[src/rtl/controller.sv]
// Multi-cycle Moore control unit for the 8-bit accumulator CPU: sequences
// fetch/decode/execute and drives every datapath strobe from state and op_q.
module controller (
   input  logic       clk,
   input  logic       reset,
   input  logic [2:0] opcode,
   output logic       pcEn,
   output logic       selAddress,
   output logic       mr,
   output logic       mw,
   output logic       wordRegEn,
   output logic       LSEn,
   output logic       RSEn,
   output logic       DIEn,
   output logic       dataRegEn,
   output logic       resultRegEn,
   output logic       enb,
   output logic       CEn,
   output logic       ZEn,
   output logic       NEn,
   output logic [1:0] selData,
   output logic [1:0] selAddressAC,
   output logic       selALUsrc,
   output logic [2:0] operation,
   output logic       halted
);

   typedef enum logic [3:0] {
      FETCH1, DECODE, FETCH2, MEMRD, LDWB, ALU, ALUWB, RDAC, MEMWR, MOVWB, HALT
   } stateT;

   typedef enum logic [2:0] {
      LDA = 3'b000, STA = 3'b001, ADDA = 3'b010, SUBA = 3'b011,
      SDI = 3'b100, MOVR = 3'b101, NOP = 3'b110, HLT = 3'b111
   } opT;

   typedef struct packed {
      logic       pcEn;
      logic       selAddress;
      logic       mr;
      logic       mw;
      logic       wordRegEn;
      logic       LSEn;
      logic       RSEn;
      logic       DIEn;
      logic       dataRegEn;
      logic       resultRegEn;
      logic       enb;
      logic       CEn;
      logic       ZEn;
      logic       NEn;
      logic [1:0] selData;
      logic [1:0] selAddressAC;
      logic       selALUsrc;
      logic [2:0] operation;
      logic       halted;
   } ctrlT;

   localparam logic [2:0] ALU_ADD = 3'b000;
   localparam logic [2:0] ALU_SUB = 3'b001;
   localparam logic [2:0] ALU_AND = 3'b010;

   stateT state, nextState;
   opT    opQ;
   ctrlT  ctrl, ctrlOut;

   // NOTE: sequential state uses non-blocking assignments so every register
   // samples the pre-edge values regardless of statement order.
   always_ff @(posedge clk) begin
      if (reset) begin
         state <= FETCH1;
         opQ   <= LDA;
      end else begin
         state <= nextState;
         if (state == FETCH1) opQ <= opT'(opcode);
      end
   end

   // NOTE: every variable gets a default before the case so no path leaves
   // one unassigned, which would otherwise infer a latch.
   always_comb begin
      ctrl      = '0;
      nextState = state;
      case (state)
         FETCH1: begin
            ctrl.mr   = 1'b1;
            ctrl.LSEn = 1'b1;
            ctrl.pcEn = 1'b1;
            nextState = DECODE;
         end
         DECODE: begin
            case (opQ)
               LDA, STA, ADDA, SUBA: nextState = FETCH2;
               SDI: begin
                  ctrl.DIEn = 1'b1;
                  nextState = FETCH1;
               end
               MOVR: begin
                  ctrl.selAddressAC = 2'b01;
                  ctrl.operation    = ALU_AND;
                  ctrl.resultRegEn  = 1'b1;
                  nextState         = MOVWB;
               end
               NOP:     nextState = FETCH1;
               default: nextState = HALT;
            endcase
         end
         FETCH2: begin
            ctrl.mr   = 1'b1;
            ctrl.RSEn = 1'b1;
            ctrl.pcEn = 1'b1;
            nextState = (opQ == STA) ? RDAC : MEMRD;
         end
         MEMRD: begin
            ctrl.selAddress = 1'b1;
            ctrl.mr         = 1'b1;
            ctrl.wordRegEn  = 1'b1;
            nextState       = (opQ == LDA) ? LDWB : ALU;
         end
         LDWB: begin
            ctrl.enb  = 1'b1;
            nextState = FETCH1;
         end
         ALU: begin
            ctrl.selALUsrc   = 1'b1;
            ctrl.resultRegEn = 1'b1;
            ctrl.CEn         = 1'b1;
            ctrl.ZEn         = 1'b1;
            ctrl.NEn         = 1'b1;
            ctrl.operation   = (opQ == SUBA) ? ALU_SUB : ALU_ADD;
            nextState        = ALUWB;
         end
         ALUWB: begin
            ctrl.selData = 2'b01;
            ctrl.enb     = 1'b1;
            nextState    = FETCH1;
         end
         RDAC: begin
            ctrl.dataRegEn = 1'b1;
            nextState      = MEMWR;
         end
         MEMWR: begin
            ctrl.selAddress = 1'b1;
            ctrl.mw         = 1'b1;
            nextState       = FETCH1;
         end
         MOVWB: begin
            ctrl.selData      = 2'b01;
            ctrl.selAddressAC = 2'b10;
            ctrl.enb          = 1'b1;
            nextState         = FETCH1;
         end
         HALT: begin
            ctrl.halted = 1'b1;
            nextState   = HALT;
         end
         default: nextState = FETCH1;
      endcase
   end

   // The aborted instruction must emit nothing during the reset cycle itself.
   assign ctrlOut = reset ? '0 : ctrl;

   assign pcEn         = ctrlOut.pcEn;
   assign selAddress   = ctrlOut.selAddress;
   assign mr           = ctrlOut.mr;
   assign mw           = ctrlOut.mw;
   assign wordRegEn    = ctrlOut.wordRegEn;
   assign LSEn         = ctrlOut.LSEn;
   assign RSEn         = ctrlOut.RSEn;
   assign DIEn         = ctrlOut.DIEn;
   assign dataRegEn    = ctrlOut.dataRegEn;
   assign resultRegEn  = ctrlOut.resultRegEn;
   assign enb          = ctrlOut.enb;
   assign CEn          = ctrlOut.CEn;
   assign ZEn          = ctrlOut.ZEn;
   assign NEn          = ctrlOut.NEn;
   assign selData      = ctrlOut.selData;
   assign selAddressAC = ctrlOut.selAddressAC;
   assign selALUsrc    = ctrlOut.selALUsrc;
   assign operation    = ctrlOut.operation;
   assign halted       = ctrlOut.halted;

endmodule

[config.mk]
export PLATFORM = ihp-sg13g2
export DESIGN_NAME = controller
export DESIGN_NICKNAME = d
export VERILOG_FILES = /design/src/rtl/controller.sv
export SDC_FILE = /design/constraint.sdc
export NUM_CORES = 1
export LEC_CHECK = 0
export BUFFER_PORTS_ARGS = -buffer_cell sg13g2_buf_2
export CAP_MARGIN = 20
export CORE_AREA = 18 18 81 84
export CTS_CLUSTER_DIAMETER = 30
export DETAILED_ROUTE_END_ITERATION = 8
export DIE_AREA = 0 0 99 102
export RECOVER_POWER = 50
export SYNTH_ARGS = -nofsm -noshare
export SYNTH_HDL_FRONTEND = slang
export SYNTH_SLANG_ARGS = --single-unit
[constraint.sdc]
create_clock -name clk -period 1.5 [get_ports clk]
set_input_delay 0.15 -clock clk [delete_from_list [all_inputs] [get_ports clk]]
set_output_delay 0.15 -clock clk [all_outputs]
set_load 0.01 [all_outputs]
==> summary.md, run 1 <==
| Metric | Value |
|---|---|
| Outcome | `complete, no violations` |
| Die width | `99 um` |
| Period Utilization, post-route | `0.8551` |
| Vias post-DR | `660` |
| Vias in the first global route | `around 660` |
| Largest net degree at the start of global routing | `9` |
| Cts bufs inserted | `3` |
| Clk sink count | `7` |
| CTS tree | `done` |
| Core Area | `between 4000 and 5000 um2` |
| Tap cells | `0` |
| Rows | `17` |
| Worst hold start | `opcode[0]` |
| Cell Area, Synth | `1154 um2` |
| Max-fanout violation count | `0` |
| Final Non-Filler Cells | `123` |
| # diodes | `0` |
| Final Hold Viols | `0` |
| Power Density | `371.6 nW/um2` |
| DRT Wirelength | `2567 um` |
| Yosys warning count | `1` |
| Core Util, Final | `0.3321` |
| Clock H-tree levels | `1` |
| Post-synthesis sequential area ratio | `0.2972` |
| Layout cell share with drive strength beyond 1 | `0.2114` |
| Net count, final | `129` |
| Total global routing overflow | `0` |
| Setup TNS | `0 ns` |
| Post-synthesis cell type count | `25` |
| Antenna violations before repair | `0` |
| Hold Crit Class | `in -> reg` |
| Antenna Nets Post-Route | `0` |
| RSZ-0062 raised after global routing | `false` |
| Root Buffer | `buf_2` |
| Crit path capture type | `output port` |
| Worst Path Max Fanout | `8` |
| # hold bufs at CTS | `0` |
| Post-CTS repair timing setup buffer count | `0` |
| Skew final | `0.004885 ns` |
| PortBufs | `25` |
| Initial drt markers | `47` |
| Max Cap Viol | `0` |
| Post-synthesis instance total | `94` |
| Area leader, netlist | `dfrbpq_1` |
| CTS resizes | `0` |
| Worst skew pair latency | `0.15 ns` |
| Placer Congestion | `just over 0.5` |
| Kind of critical path | `reg -> out` |
| Slew HR | `0.9092` |
| Leakage power | `0.1682 uW` |
| Final min period | `roughly 1.3 ns` |
| Min Hold Slack | `0.1688 ns` |
| First-pass GRT wire length | `4248 um` |
| Worst setup startpoint | `state[0]$_SDFF_PP0_` |
| Clock buffer depth | `2` |
| FF-to-FF Start | `state[0]$_SDFF_PP0_` |
| Post-Place Cells | `119` |
| Seq cells post-synth | `7` |
| Die H | `102 um` |
| Synth area leaders | `dfrbpq_1 (30%), buf_8 (8.2%), nor2_1 (7.5%)` |
| Clk pin slew, worst setup/hold paths | `0.05 ns` |
| Metal2 WL | `1524 um` |
| Worst VDD drop | `about 2500 uV` |
| Worst path required time | `1.35 ns` |
| Synthesis-to-layout area growth | `15.41%` |
| Metal3 wire len | `between 900 and 1000 um` |
| FMAX | `about 0.78 GHz` |
| Starting Density | `0.2878` |
| Routed wl Metal4 | `around 60 um` |
| Drt wl/cell | `20.87 um` |
| Worst-Margin Slew | `about 0.23 ns` |
| Final Setup Violations | `0` |
| DRC | `0` |
| Vias/cell | `between 5 and 6` |
| Post-synthesis area per instance | `12.28 um2` |
| GRT Overall Usage | `0.03744` |
| Die area | `10100 um2` |
| Number of top-level pins | `28` |
| Final setup margin | `0.2173 ns` |
| Dpl hpwl | `2103 um` |
| Drt pass-1 iters | `4` |
| Share of the synthesized area in the top cell type | `0.2972` |
| WP data arrival | `approximately 1.1 ns` |
| Setup WS pre-CTS | `0.4117 ns` |
| Worst setup SP type | `flop` |
| Slew Limit Fails | `0` |
## flip-flops by register name (all words and copies together) (netlist names)
register and flops:
opQ 3, state 4
## metal layers
layer / vias up / part of all wire / global-route usage
Metal3: 12 / 0.38 / 0.05277
Metal4: 0 / 0.023 / 0
Metal2: 291 / 0.59 / 0.1020
Metal5: - / 0 / 0
Metal1: 357 / - / -
## critical path: stages, from the launching register on
cell	delay (ns)
dfrbpq_1	0.22
buf_1	0.18
inv_1	0.11
nor2_1	0.18
a22oi_1	0.12
nor2_1	0.08
buf_2	0.10
## final cells by class
| class | instances | area, um2 |
|---|---|---|
| Multi-Input combinational cell | 65 | 593.3 |
| Timing Repair Buffer | 30 | 252.2 |
| Inverter | 8 | 45.36 |
| Clock inverter | 1 | 5.443 |
| Sequential cell | 7 | 342.9 |
| Fill cell | 289 | 2678 |
| Clock buffer | 3 | 27.22 |
| Tie cell | 9 | 65.32 |
## cell usage after synthesis (all sizes together)
| cell | n |
|---|---|
| nand4 | 2 |
| a21oi | 7 |
| nor3 | 5 |
| inv | 8 |
| nand2b | 7 |
| tiehi | 1 |
| a22oi | 5 |
| nor2 | 14 |
| or4 | 1 |
| nor2b | 3 |
| nand2 | 9 |
| xor2 | 1 |
| tielo | 1 |
| dfrbpq | 7 |
| and2 | 2 |
| or2 | 1 |
| nor4 | 4 |
| buf | 12 |
| o21ai | 4 |
## layout by cell type, fill, tap and decap left out, types with 4 or more instances in the layout
cell type | synthesis | final
dfrbpq_1 | 7 | 7
a22oi_1 | 5 | 5
inv_1 | 7 | 8
buf_1 | 7 | 11
tiehi | 1 | 7
nor2_1 | 12 | 13
nand2_1 | 9 | 9
buf_2 | 1 | 22
nor3_1 | 4 | 4
a21oi_1 | 7 | 7
nand2b_1 | 7 | 7
nor4_1 | 4 | 4
o21ai_1 | 4 | 4
## through the flow
stage,cell area (um2),power (uW)
floorplan,1205,395.3
global placement,1314,411.6
detailed placement,1314,413.7
CTS,1346,498.0
global route,1332,523.8
finish,1332,494.8
## final timing paths
| check | endpoint | slack [ns] | depth (start not counted) |
|---|---|---|---|
| max | selData[0] | 0.22 | 6 |
| min | opQ[0]$_SDFFE_PP0P_ | 0.17 | 3 |
| max reg2reg | state[3]$_SDFF_PP0_ | 0.40 | 5 |
| min reg2reg | opQ[1]$_SDFFE_PP0P_ | 0.36 | 2 |
## cell families after synthesis
family | count (synthesis) | synth area share
AO/OA/AOI/OAI | 16 | 0.1335
AND/OR/NAND/NOR | 48 | 0.3711
flip-flops | 7 | 0.2972
other | 2 | 0.01258
buffers and inverters | 20 | 0.1730
XOR/XNOR | 1 | 0.01258
## report_power, final
part | total [uW] | internal [uW] | switching [uW]
Clock | 84.0 | 41.4 | 42.4
Sequential | 291 | 275 | 16.5
Combinational | 119 | 48.6 | 70.9
(Power assumes the default switching activity.)
==> inputs of run 2 (changes only) <==
--- a/config.mk
+++ b/config.mk
@@ -7,10 +7,12 @@
 export LEC_CHECK = 0
 export BUFFER_PORTS_ARGS = -buffer_cell sg13g2_buf_2
 export CAP_MARGIN = 20
-export CORE_AREA = 18 18 81 84
+export CELL_PAD_IN_SITES_DETAIL_PLACEMENT = 1
+export CELL_PAD_IN_SITES_GLOBAL_PLACEMENT = 2
+export CORE_UTILIZATION = 30
 export CTS_CLUSTER_DIAMETER = 30
 export DETAILED_ROUTE_END_ITERATION = 8
-export DIE_AREA = 0 0 99 102
+export PLACE_DENSITY_LB_ADDON = 0.3
 export RECOVER_POWER = 50
 export SYNTH_ARGS = -nofsm -noshare
 export SYNTH_HDL_FRONTEND = slang
==> run 2 against run 1 <==
  * Fmax decreased by 1.2%
  * Total power is 1.0% higher
  * Critical path depth did not move
  * Clock power grew 5.8%
  * Clock skew up 0.0069 ns
  * Largest cell class unchanged
  * Highest routed layer unchanged
  * First-iteration DRC count up 74%
  * Die area is 6.8% lower
  * Count of clock-buffer cells in the layout unchanged
  * Combinational power about the same
  * Utilization up 2.4 points
==> summary.md, run 2 (same netlist as run 1, synthesis figures left out) <==
| Metric | Value |
|---|---|
| Cell at the slowest stage of the critical path | `dfrbpq_1` |
| Tap cells | `0 (unchanged)` |
| Vias in the first global route | `698 (+5.3%)` |
| Placer Congestion | `0.4548 (-10%)` |
| Root Buffer | `buf_2` |
| Multi-input combinational cell area | `586.1 um2 (-1.2%)` |
| Comb power frac | `0.241 (about the same)` |
| Final instance area | `1323 um2 (-0.68%)` |
| Slew Limit Fails | `0 (unchanged)` |
| Min Hold Slack | `0.1566 ns (-0.01229 ns)` |
| CTS tree | `done` |
| Starting Density | `0.3105 (+0.02276)` |
| GRT Overall Usage | `0.04357 (+0.006130)` |
| Max Cap Viol | `0 (unchanged)` |
| CTS resizes | `0 (unchanged)` |
| Clk pwr share | `0.178 (+0.008)` |
| Cts bufs inserted | `3 (unchanged)` |
| Clk sink count | `7 (unchanged)` |
| # hold bufs at CTS | `0 (unchanged)` |
| Final Setup Violations | `0 (unchanged)` |
| P_sw | `135.6 uW (+4.5%)` |
| Post-CTS repair timing setup buffer count | `0 (unchanged)` |
| Cell Int Power | `364.2 uW (-0.19%)` |
| Layout fillers | `310 (+7.3%)` |
| RSZ-0062 raised after global routing | `false` |
| Biggest register | `state` |
| Hold Crit Class | `in -> reg` |
| Die width | `97.02 um (-2.0%)` |
| Largest net degree at the start of global routing | `9 (unchanged)` |
| Die H | `97.02 um (-4.9%)` |
| Part of the power in registers | `0.582 (-0.007)` |
| Outcome | `complete, no violations` |
| Power Density | `378.0 nW/um2 (+1.7%)` |
| First-pass GRT wire length | `4428 um (+4.2%)` |
| Clk pin slew, worst setup/hold paths | `0.06 ns (about the same)` |
| Antenna violations before repair | `0 (unchanged)` |
| DRT Wirelength | `2798 um (+9.0%)` |
| Placed Area | `1314 um2 (unchanged)` |
| Number of top-level pins | `28 (unchanged)` |
| Drt wl/cell | `22.75 um (+9.0%)` |
| Top flop regs | `state: 4 flops, opQ: 3 flops` |
| Setup TNS | `0 ns (unchanged)` |
| Pwr Total | `499.9 uW (+1.0%)` |
| Worst Path Max Fanout | `8 (unchanged)` |
| Rows | `16 (-1)` |
| Total global routing overflow | `0 (unchanged)` |
| Synthesis-to-layout area growth | `14.62%` |
| Die area | `9413 um2 (-6.8%)` |
| Final Hold Viols | `0 (unchanged)` |
| Initial drt markers | `82 (+74%)` |
| Crit-path cells | `buf_1, nor2b_2, nand4_1, nor2_2, or2_1, buf_2` |
| Most frequent cells in the layout | `buf_2 (21), nor2_1 (13), buf_1 (12)` |
| Core Util, Final | `0.3560 (+0.02383)` |
| DRC | `0 (unchanged)` |
| Clock buffer depth | `2 (unchanged)` |
| Net count, final | `129 (unchanged)` |
| WP data arrival | `1.15 ns (+0.02 ns)` |
| Kind of critical path | `reg -> out` |
| Cell family with most CP delay | `simple AND/OR/NAND/NOR gates` |
| Slew HR | `0.8879 (-0.02136)` |
| Worst-Margin Slew | `0.2812 ns (+0.05357 ns)` |
| FMAX | `0.7705 GHz (-1.2%)` |
| PortBufs | `25 (unchanged)` |
| Crit path capture type | `output port` |
| Buf+Inv Stages, Crit Path | `2 (-1)` |
| Dpl hpwl | `2339 um (+11%)` |
| Vias/cell | `5.252 (-2.1%)` |
| Sw frac | `0.2711 (+0.008973)` |
| Period Utilization, post-route | `0.8653 (+0.01014)` |
| Max-fanout violation count | `0 (unchanged)` |
| Worst path required time | `1.35 ns (about the same)` |
| Worst skew pair latency | `0.16 ns (about the same)` |
| Layout cell share with drive strength beyond 1 | `0.1951 (-0.01626)` |
| Final min period | `1.298 ns (+0.01521 ns)` |
| FF+latch area | `342.9 um2 (unchanged)` |
| Skew final | `0.01178 ns (+0.006893 ns)` |
| Antenna Nets Post-Route | `0 (unchanged)` |
| Worst setup SP type | `flop` |
| Drt pass-1 iters | `4 (unchanged)` |
| # diodes | `0 (unchanged)` |
| Max FFs per register | `4 (unchanged)` |
| Clock H-tree levels | `1 (unchanged)` |
| Slowest stage delay, CP | `0.26 ns (+0.04 ns)` |
| Core Area | `3716 um2 (-7.3%)` |
| Vias post-DR | `646 (-2.1%)` |
| Most common cell after layout, fill and taps aside | `buf_2` |
| Leakage power | `0.1376 uW (-18%)` |
| Worst VDD drop | `2128 uV (-16%)` |
[run 2: cell types whose count changed in the layout (fill, tap and decap cells not counted)]
cell    previous run  this run
buf_1             11        12
buf_2             22        21
nor3_1             4         5
nor3_2             1         0
[run 2: worst reg2reg max path, stage by stage, from the launching register on]
cell      delay, ns
dfrbpq_1       0.26
buf_1          0.14
inv_1          0.10
nor2_1         0.18
nand4_1        0.16
a21oi_1        0.10
[run 2: per-layer routing]
metal / global-route usage / up-vias / wire, um
Metal1: - / 357 / -
Metal3: 0.05728 / 10 / 1087
Metal2: 0.1268 / 279 / 1679
Metal5: 0 / - / 0
Metal4: 0 / 0 / 30
[run 2: power by group through the flow]
| stage | Sequential [uW] | Combinational [uW] | Clock [uW] |
|---|---|---|---|
| floorplan | 287 | 108 | 0 |
| global placement | 294 | 120 | 0 |
| detailed placement | 295 | 123 | 0 |
| CTS | 291 | 124 | 90.8 |
| global route | 293 | 136 | 102 |
| finish | 291 | 120 | 88.9 |
[run 2: area by class of cell]
type / instances / share of cell area
tie: 9 / 0.04938
inverter: 8 / 0.03429
sequential: 7 / 0.2593
clock inverter: 1 / 0.004115
multi-input combinational: 65 / 0.4431
clock buffer: 3 / 0.02058
timing repair buffer: 30 / 0.1893
[run 2: final timing paths]
kind	slack [ns]	end	start	depth (start not counted)
setup reg to reg	0.41	state[3]$_SDFF_PP0_	state[0]$_SDFF_PP0_	5
hold reg to reg	0.36	opQ[1]$_SDFFE_PP0P_	opQ[1]$_SDFFE_PP0P_	2
setup / recovery	0.20	resultRegEn	state[0]$_SDFF_PP0_	6
hold / removal	0.16	opQ[2]$_SDFFE_PP0P_	opcode[2]	3
[run 2: per-stage QoR]
stage | cells | worst slack, ns
6_report | 123 | 0.2021
3_5_place_dp | 119 | 0.3889
3_3_place_gp | 119 | 0.4222
5_1_grt | 123 | 0.08970
2_1_floorplan | 101 | 0.5925
4_1_cts | 123 | 0.1953
==> inputs of run 3 (changes only) <==
--- a/config.mk
+++ b/config.mk
@@ -5,13 +5,15 @@
 export SDC_FILE = /design/constraint.sdc
 export NUM_CORES = 1
 export LEC_CHECK = 0
+export ABC_AREA = 1
 export BUFFER_PORTS_ARGS = -buffer_cell sg13g2_buf_2
 export CAP_MARGIN = 20
 export CELL_PAD_IN_SITES_DETAIL_PLACEMENT = 1
 export CELL_PAD_IN_SITES_GLOBAL_PLACEMENT = 2
-export CORE_UTILIZATION = 30
+export CORE_AREA = 18 18 81 84
 export CTS_CLUSTER_DIAMETER = 30
 export DETAILED_ROUTE_END_ITERATION = 8
+export DIE_AREA = 0 0 99 102
 export PLACE_DENSITY_LB_ADDON = 0.3
 export RECOVER_POWER = 50
 export SYNTH_ARGS = -nofsm -noshare
==> run 3 against run 2 <==
  * Utilization decreased by 3.7 points
  * Sequential share of layout area grew 0.88 points
  * Routed wire length shrank 13%
  * Cell count is the same
==> summary.md, run 3 <==
| Metric | Value |
|---|---|
| Reg2reg end | `state[3]$_SDFF_PP0_` |
| Synthesis-to-layout area growth | `20.93%` |
| Seq cells post-synth | `7 (unchanged)` |
| Layout fillers | `338 (+9.0%)` |
| RSZ-0062 raised after global routing | `false` |
| Leakage power | `0.1592 uW (+16%)` |
| Vias post-DR | `597 (-7.6%)` |
| Worst Path Max Fanout | `7 (-1)` |
| Worst VDD drop | `1932 uV (-9.2%)` |
| Skew final | `0.003665 ns (-0.008113 ns)` |
| Core Area | `4010 um2 (+7.9%)` |
| Most common cell after layout, fill and taps aside | `buf_2` |
| Setup TNS | `0 ns (unchanged)` |
| Multi-input combinational cell area | `540.7 um2 (-7.7%)` |
| Post-synthesis cell type count | `21 (-16%)` |
| Worst-Margin Slew | `0.2798 ns (-0.001392 ns)` |
| Final Setup Violations | `0 (unchanged)` |
| DRC | `0 (unchanged)` |
| Die H | `102 um (+5.1%)` |
| Post-synth top cells | `nor2_1 (16), nand2_1 (14), inv_1 (12), dfrbpq_1 (7)` |
| PortBufs | `25 (unchanged)` |
| Hold Crit Class | `in -> reg` |
| CP endpoint | `operation[0]` |
| DRT Wirelength | `2440 um (-13%)` |
| Rows | `17 (+1)` |
| CTS tree | `done` |
| Placer Congestion | `0.4712 (+3.6%)` |
| Clk pin slew, worst setup/hold paths | `0.05 ns (about the same)` |
| Initial drt markers | `18 (-78%)` |
| Worst hold start | `opcode[0]` |
| Placed Area | `1266 um2 (-3.6%)` |
| Max FFs per register | `4 (unchanged)` |
| FF-to-FF Start | `state[1]$_SDFF_PP0_` |
| Die width | `99 um (+2.0%)` |
| Worst setup SP type | `flop` |
| Dpl hpwl | `2153 um (-8.0%)` |
| Count leader, synth | `nor2_1` |
| Share of the synthesized area in the top cell type | `0.3242 (+0.02697)` |
| Worst setup startpoint | `state[1]$_SDFF_PP0_` |
| FF+latch area | `342.9 um2 (unchanged)` |
| WP data arrival | `1.06 ns (-0.09 ns)` |
| Period Utilization, post-route | `0.8081 (-0.05721)` |
| Top flop regs | `state: 4 flops, opQ: 3 flops` |
| Net count, final | `129 (unchanged)` |
| R2R depth | `7 (+2)` |
| Synth area leaders | `dfrbpq_1 (32%), nor2_1 (11%), nand2_1 (9.6%)` |
| Power Density | `492.4 nW/um2 (+30%)` |
| Max-fanout violation count | `0 (unchanged)` |
| Biggest register | `state` |
| Ys flop type | `dfrbpq_1` |
| Slew HR | `0.8884 (about the same)` |
| Final instance area | `1279 um2 (-3.3%)` |
| Worst path required time | `1.35 ns (about the same)` |
| Slew Limit Fails | `0 (unchanged)` |
| Vias in the first global route | `670 (-4.0%)` |
| Drt wl/cell | `19.84 um (-13%)` |
| Die area | `10100 um2 (+7.3%)` |
| Min Hold Slack | `0.2058 ns (+0.04925 ns)` |
| Antenna violations before repair | `0 (unchanged)` |
| Final min period | `1.212 ns (-0.08581 ns)` |
| Crit path capture type | `output port` |
| Drt pass-1 iters | `4 (unchanged)` |
| Clock buffer depth | `2 (unchanged)` |
| Most frequent cells in the layout | `buf_2 (23), nor2_1 (18), nand2_1 (15)` |
| # diodes | `0 (unchanged)` |
| Max Cap Viol | `0 (unchanged)` |
| Post-CTS repair timing setup buffer count | `0 (unchanged)` |
| Cell Area, Synth | `1058 um2 (-8.3%)` |
| Outcome | `complete, no violations` |
| Worst skew pair latency | `0.15 ns (about the same)` |
| Antenna Nets Post-Route | `0 (unchanged)` |
| First-pass GRT wire length | `3924 um (-11%)` |
| Area leader, netlist | `dfrbpq_1` |
| CTS resizes | `0 (unchanged)` |
| Kind of critical path | `reg -> out` |
| Post-synthesis area per instance | `11.25 um2 (-8.3%)` |
| # hold bufs at CTS | `0 (unchanged)` |
| Tap cells | `0 (unchanged)` |
| Clk sink count | `7 (unchanged)` |
| Layout cell share with drive strength beyond 1 | `0.2358 (+0.04065)` |
| Starting Density | `0.2638 (-0.04675)` |
| Total global routing overflow | `0 (unchanged)` |
| Vias/cell | `4.854 (-7.6%)` |
| Final Hold Viols | `0 (unchanged)` |
| Largest net degree at the start of global routing | `8 (-1)` |
| Root Buffer | `buf_2` |
| Cts bufs inserted | `3 (unchanged)` |
| Yosys warning count | `1 (unchanged)` |
| Post-synthesis instance total | `94 (unchanged)` |
| GRT Overall Usage | `0.03557 (-0.008007)` |
| Number of top-level pins | `28 (unchanged)` |
| FMAX | `0.8250 GHz (+7.1%)` |
| R2R Setup Slk | `0.50 ns (+0.09 ns)` |
| Clock H-tree levels | `1 (unchanged)` |
| Post-synthesis sequential area ratio | `0.3242 (+0.02697)` |
-- run 3: cell count changes after synthesis, moves of 3 or more --
cell / change
a21oi_1: -3
buf_8: -3
nor2_1: +4
nor4_1: -3
inv_1: +5
nand2_1: +5
a22oi_1: -5
nand2b_1: -7
nand3_1: +6
-- run 3: report_power, final --
group / total [uW] / switching (uW) / internal, uW
sequential: 343 / 31.5 / 312
combinational: 203 / 131 / 71.8
clock: 83.7 / 42.1 / 41.4
total: 630 / 205 / 425
-- run 3: stage by stage --
| stage | setup WS [ns] | power [uW] | util | std cells |
|---|---|---|---|---|
| floorplan | 0.5840 | 495.8 | - | 101 |
| global placement | 0.4887 | 559.9 | 0.3158 | 119 |
| detailed placement | 0.4823 | 560.1 | 0.3158 | 119 |
| CTS | 0.3217 | 644.2 | 0.3240 | 123 |
| global route | 0.1658 | 678.7 | 0.3190 | 123 |
| finish | 0.2879 | 629.8 | 0.3190 | 123 |
-- run 3: logic make-up (layout without fill, tap and decap cells) --
| kind of cell | after synthesis | count (layout) | synth area share |
|---|---|---|---|
| and+or+nand+nor | 54 | 54 | 0.4357 |
| buffers and inverters | 21 | 43 | 0.1407 |
| other | 2 | 9 | 0.01372 |
| DFF | 7 | 7 | 0.3242 |
| AOI/OAI and AO/OA | 10 | 10 | 0.08576 |
-- run 3: how the worst min path moves through the flow --
stage,to,slack (ns),depth (start not counted)
2_1_floorplan,opQ[0]$_SDFFE_PP0P_,0.29,2
3_3_place_gp,opQ[1]$_SDFFE_PP0P_,0.35,2
3_5_place_dp,opQ[2]$_SDFFE_PP0P_,0.35,2
4_1_cts,opQ[0]$_SDFFE_PP0P_,0.20,3
5_1_grt,opQ[1]$_SDFFE_PP0P_,0.20,3
6_report,opQ[0]$_SDFFE_PP0P_,0.21,3
-- run 3: critical path, stage by stage, from the launching register on --
cell	delay, ns
dfrbpq_1	0.24
inv_1	0.09
nand2_1	0.08
nor2_1	0.16
nand2_1	0.12
nor3_1	0.11
buf_2	0.11
-- run 3: layer usage --
metal,wire (um),vias up,track usage
Metal1,-,341,-
Metal5,0,-,0
Metal4,0,0,0
Metal2,1445,256,0.09497
Metal3,995,0,0.05165
-- run 3: cell type report --
type,instances,area share
multi-input cells,64,0.4227
flip-flops and latches,7,0.2681
repair buffers,26,0.1759
inverters,13,0.05674
tie cells,9,0.05106
clock buffers,3,0.02128
clock inverters,1,0.004255
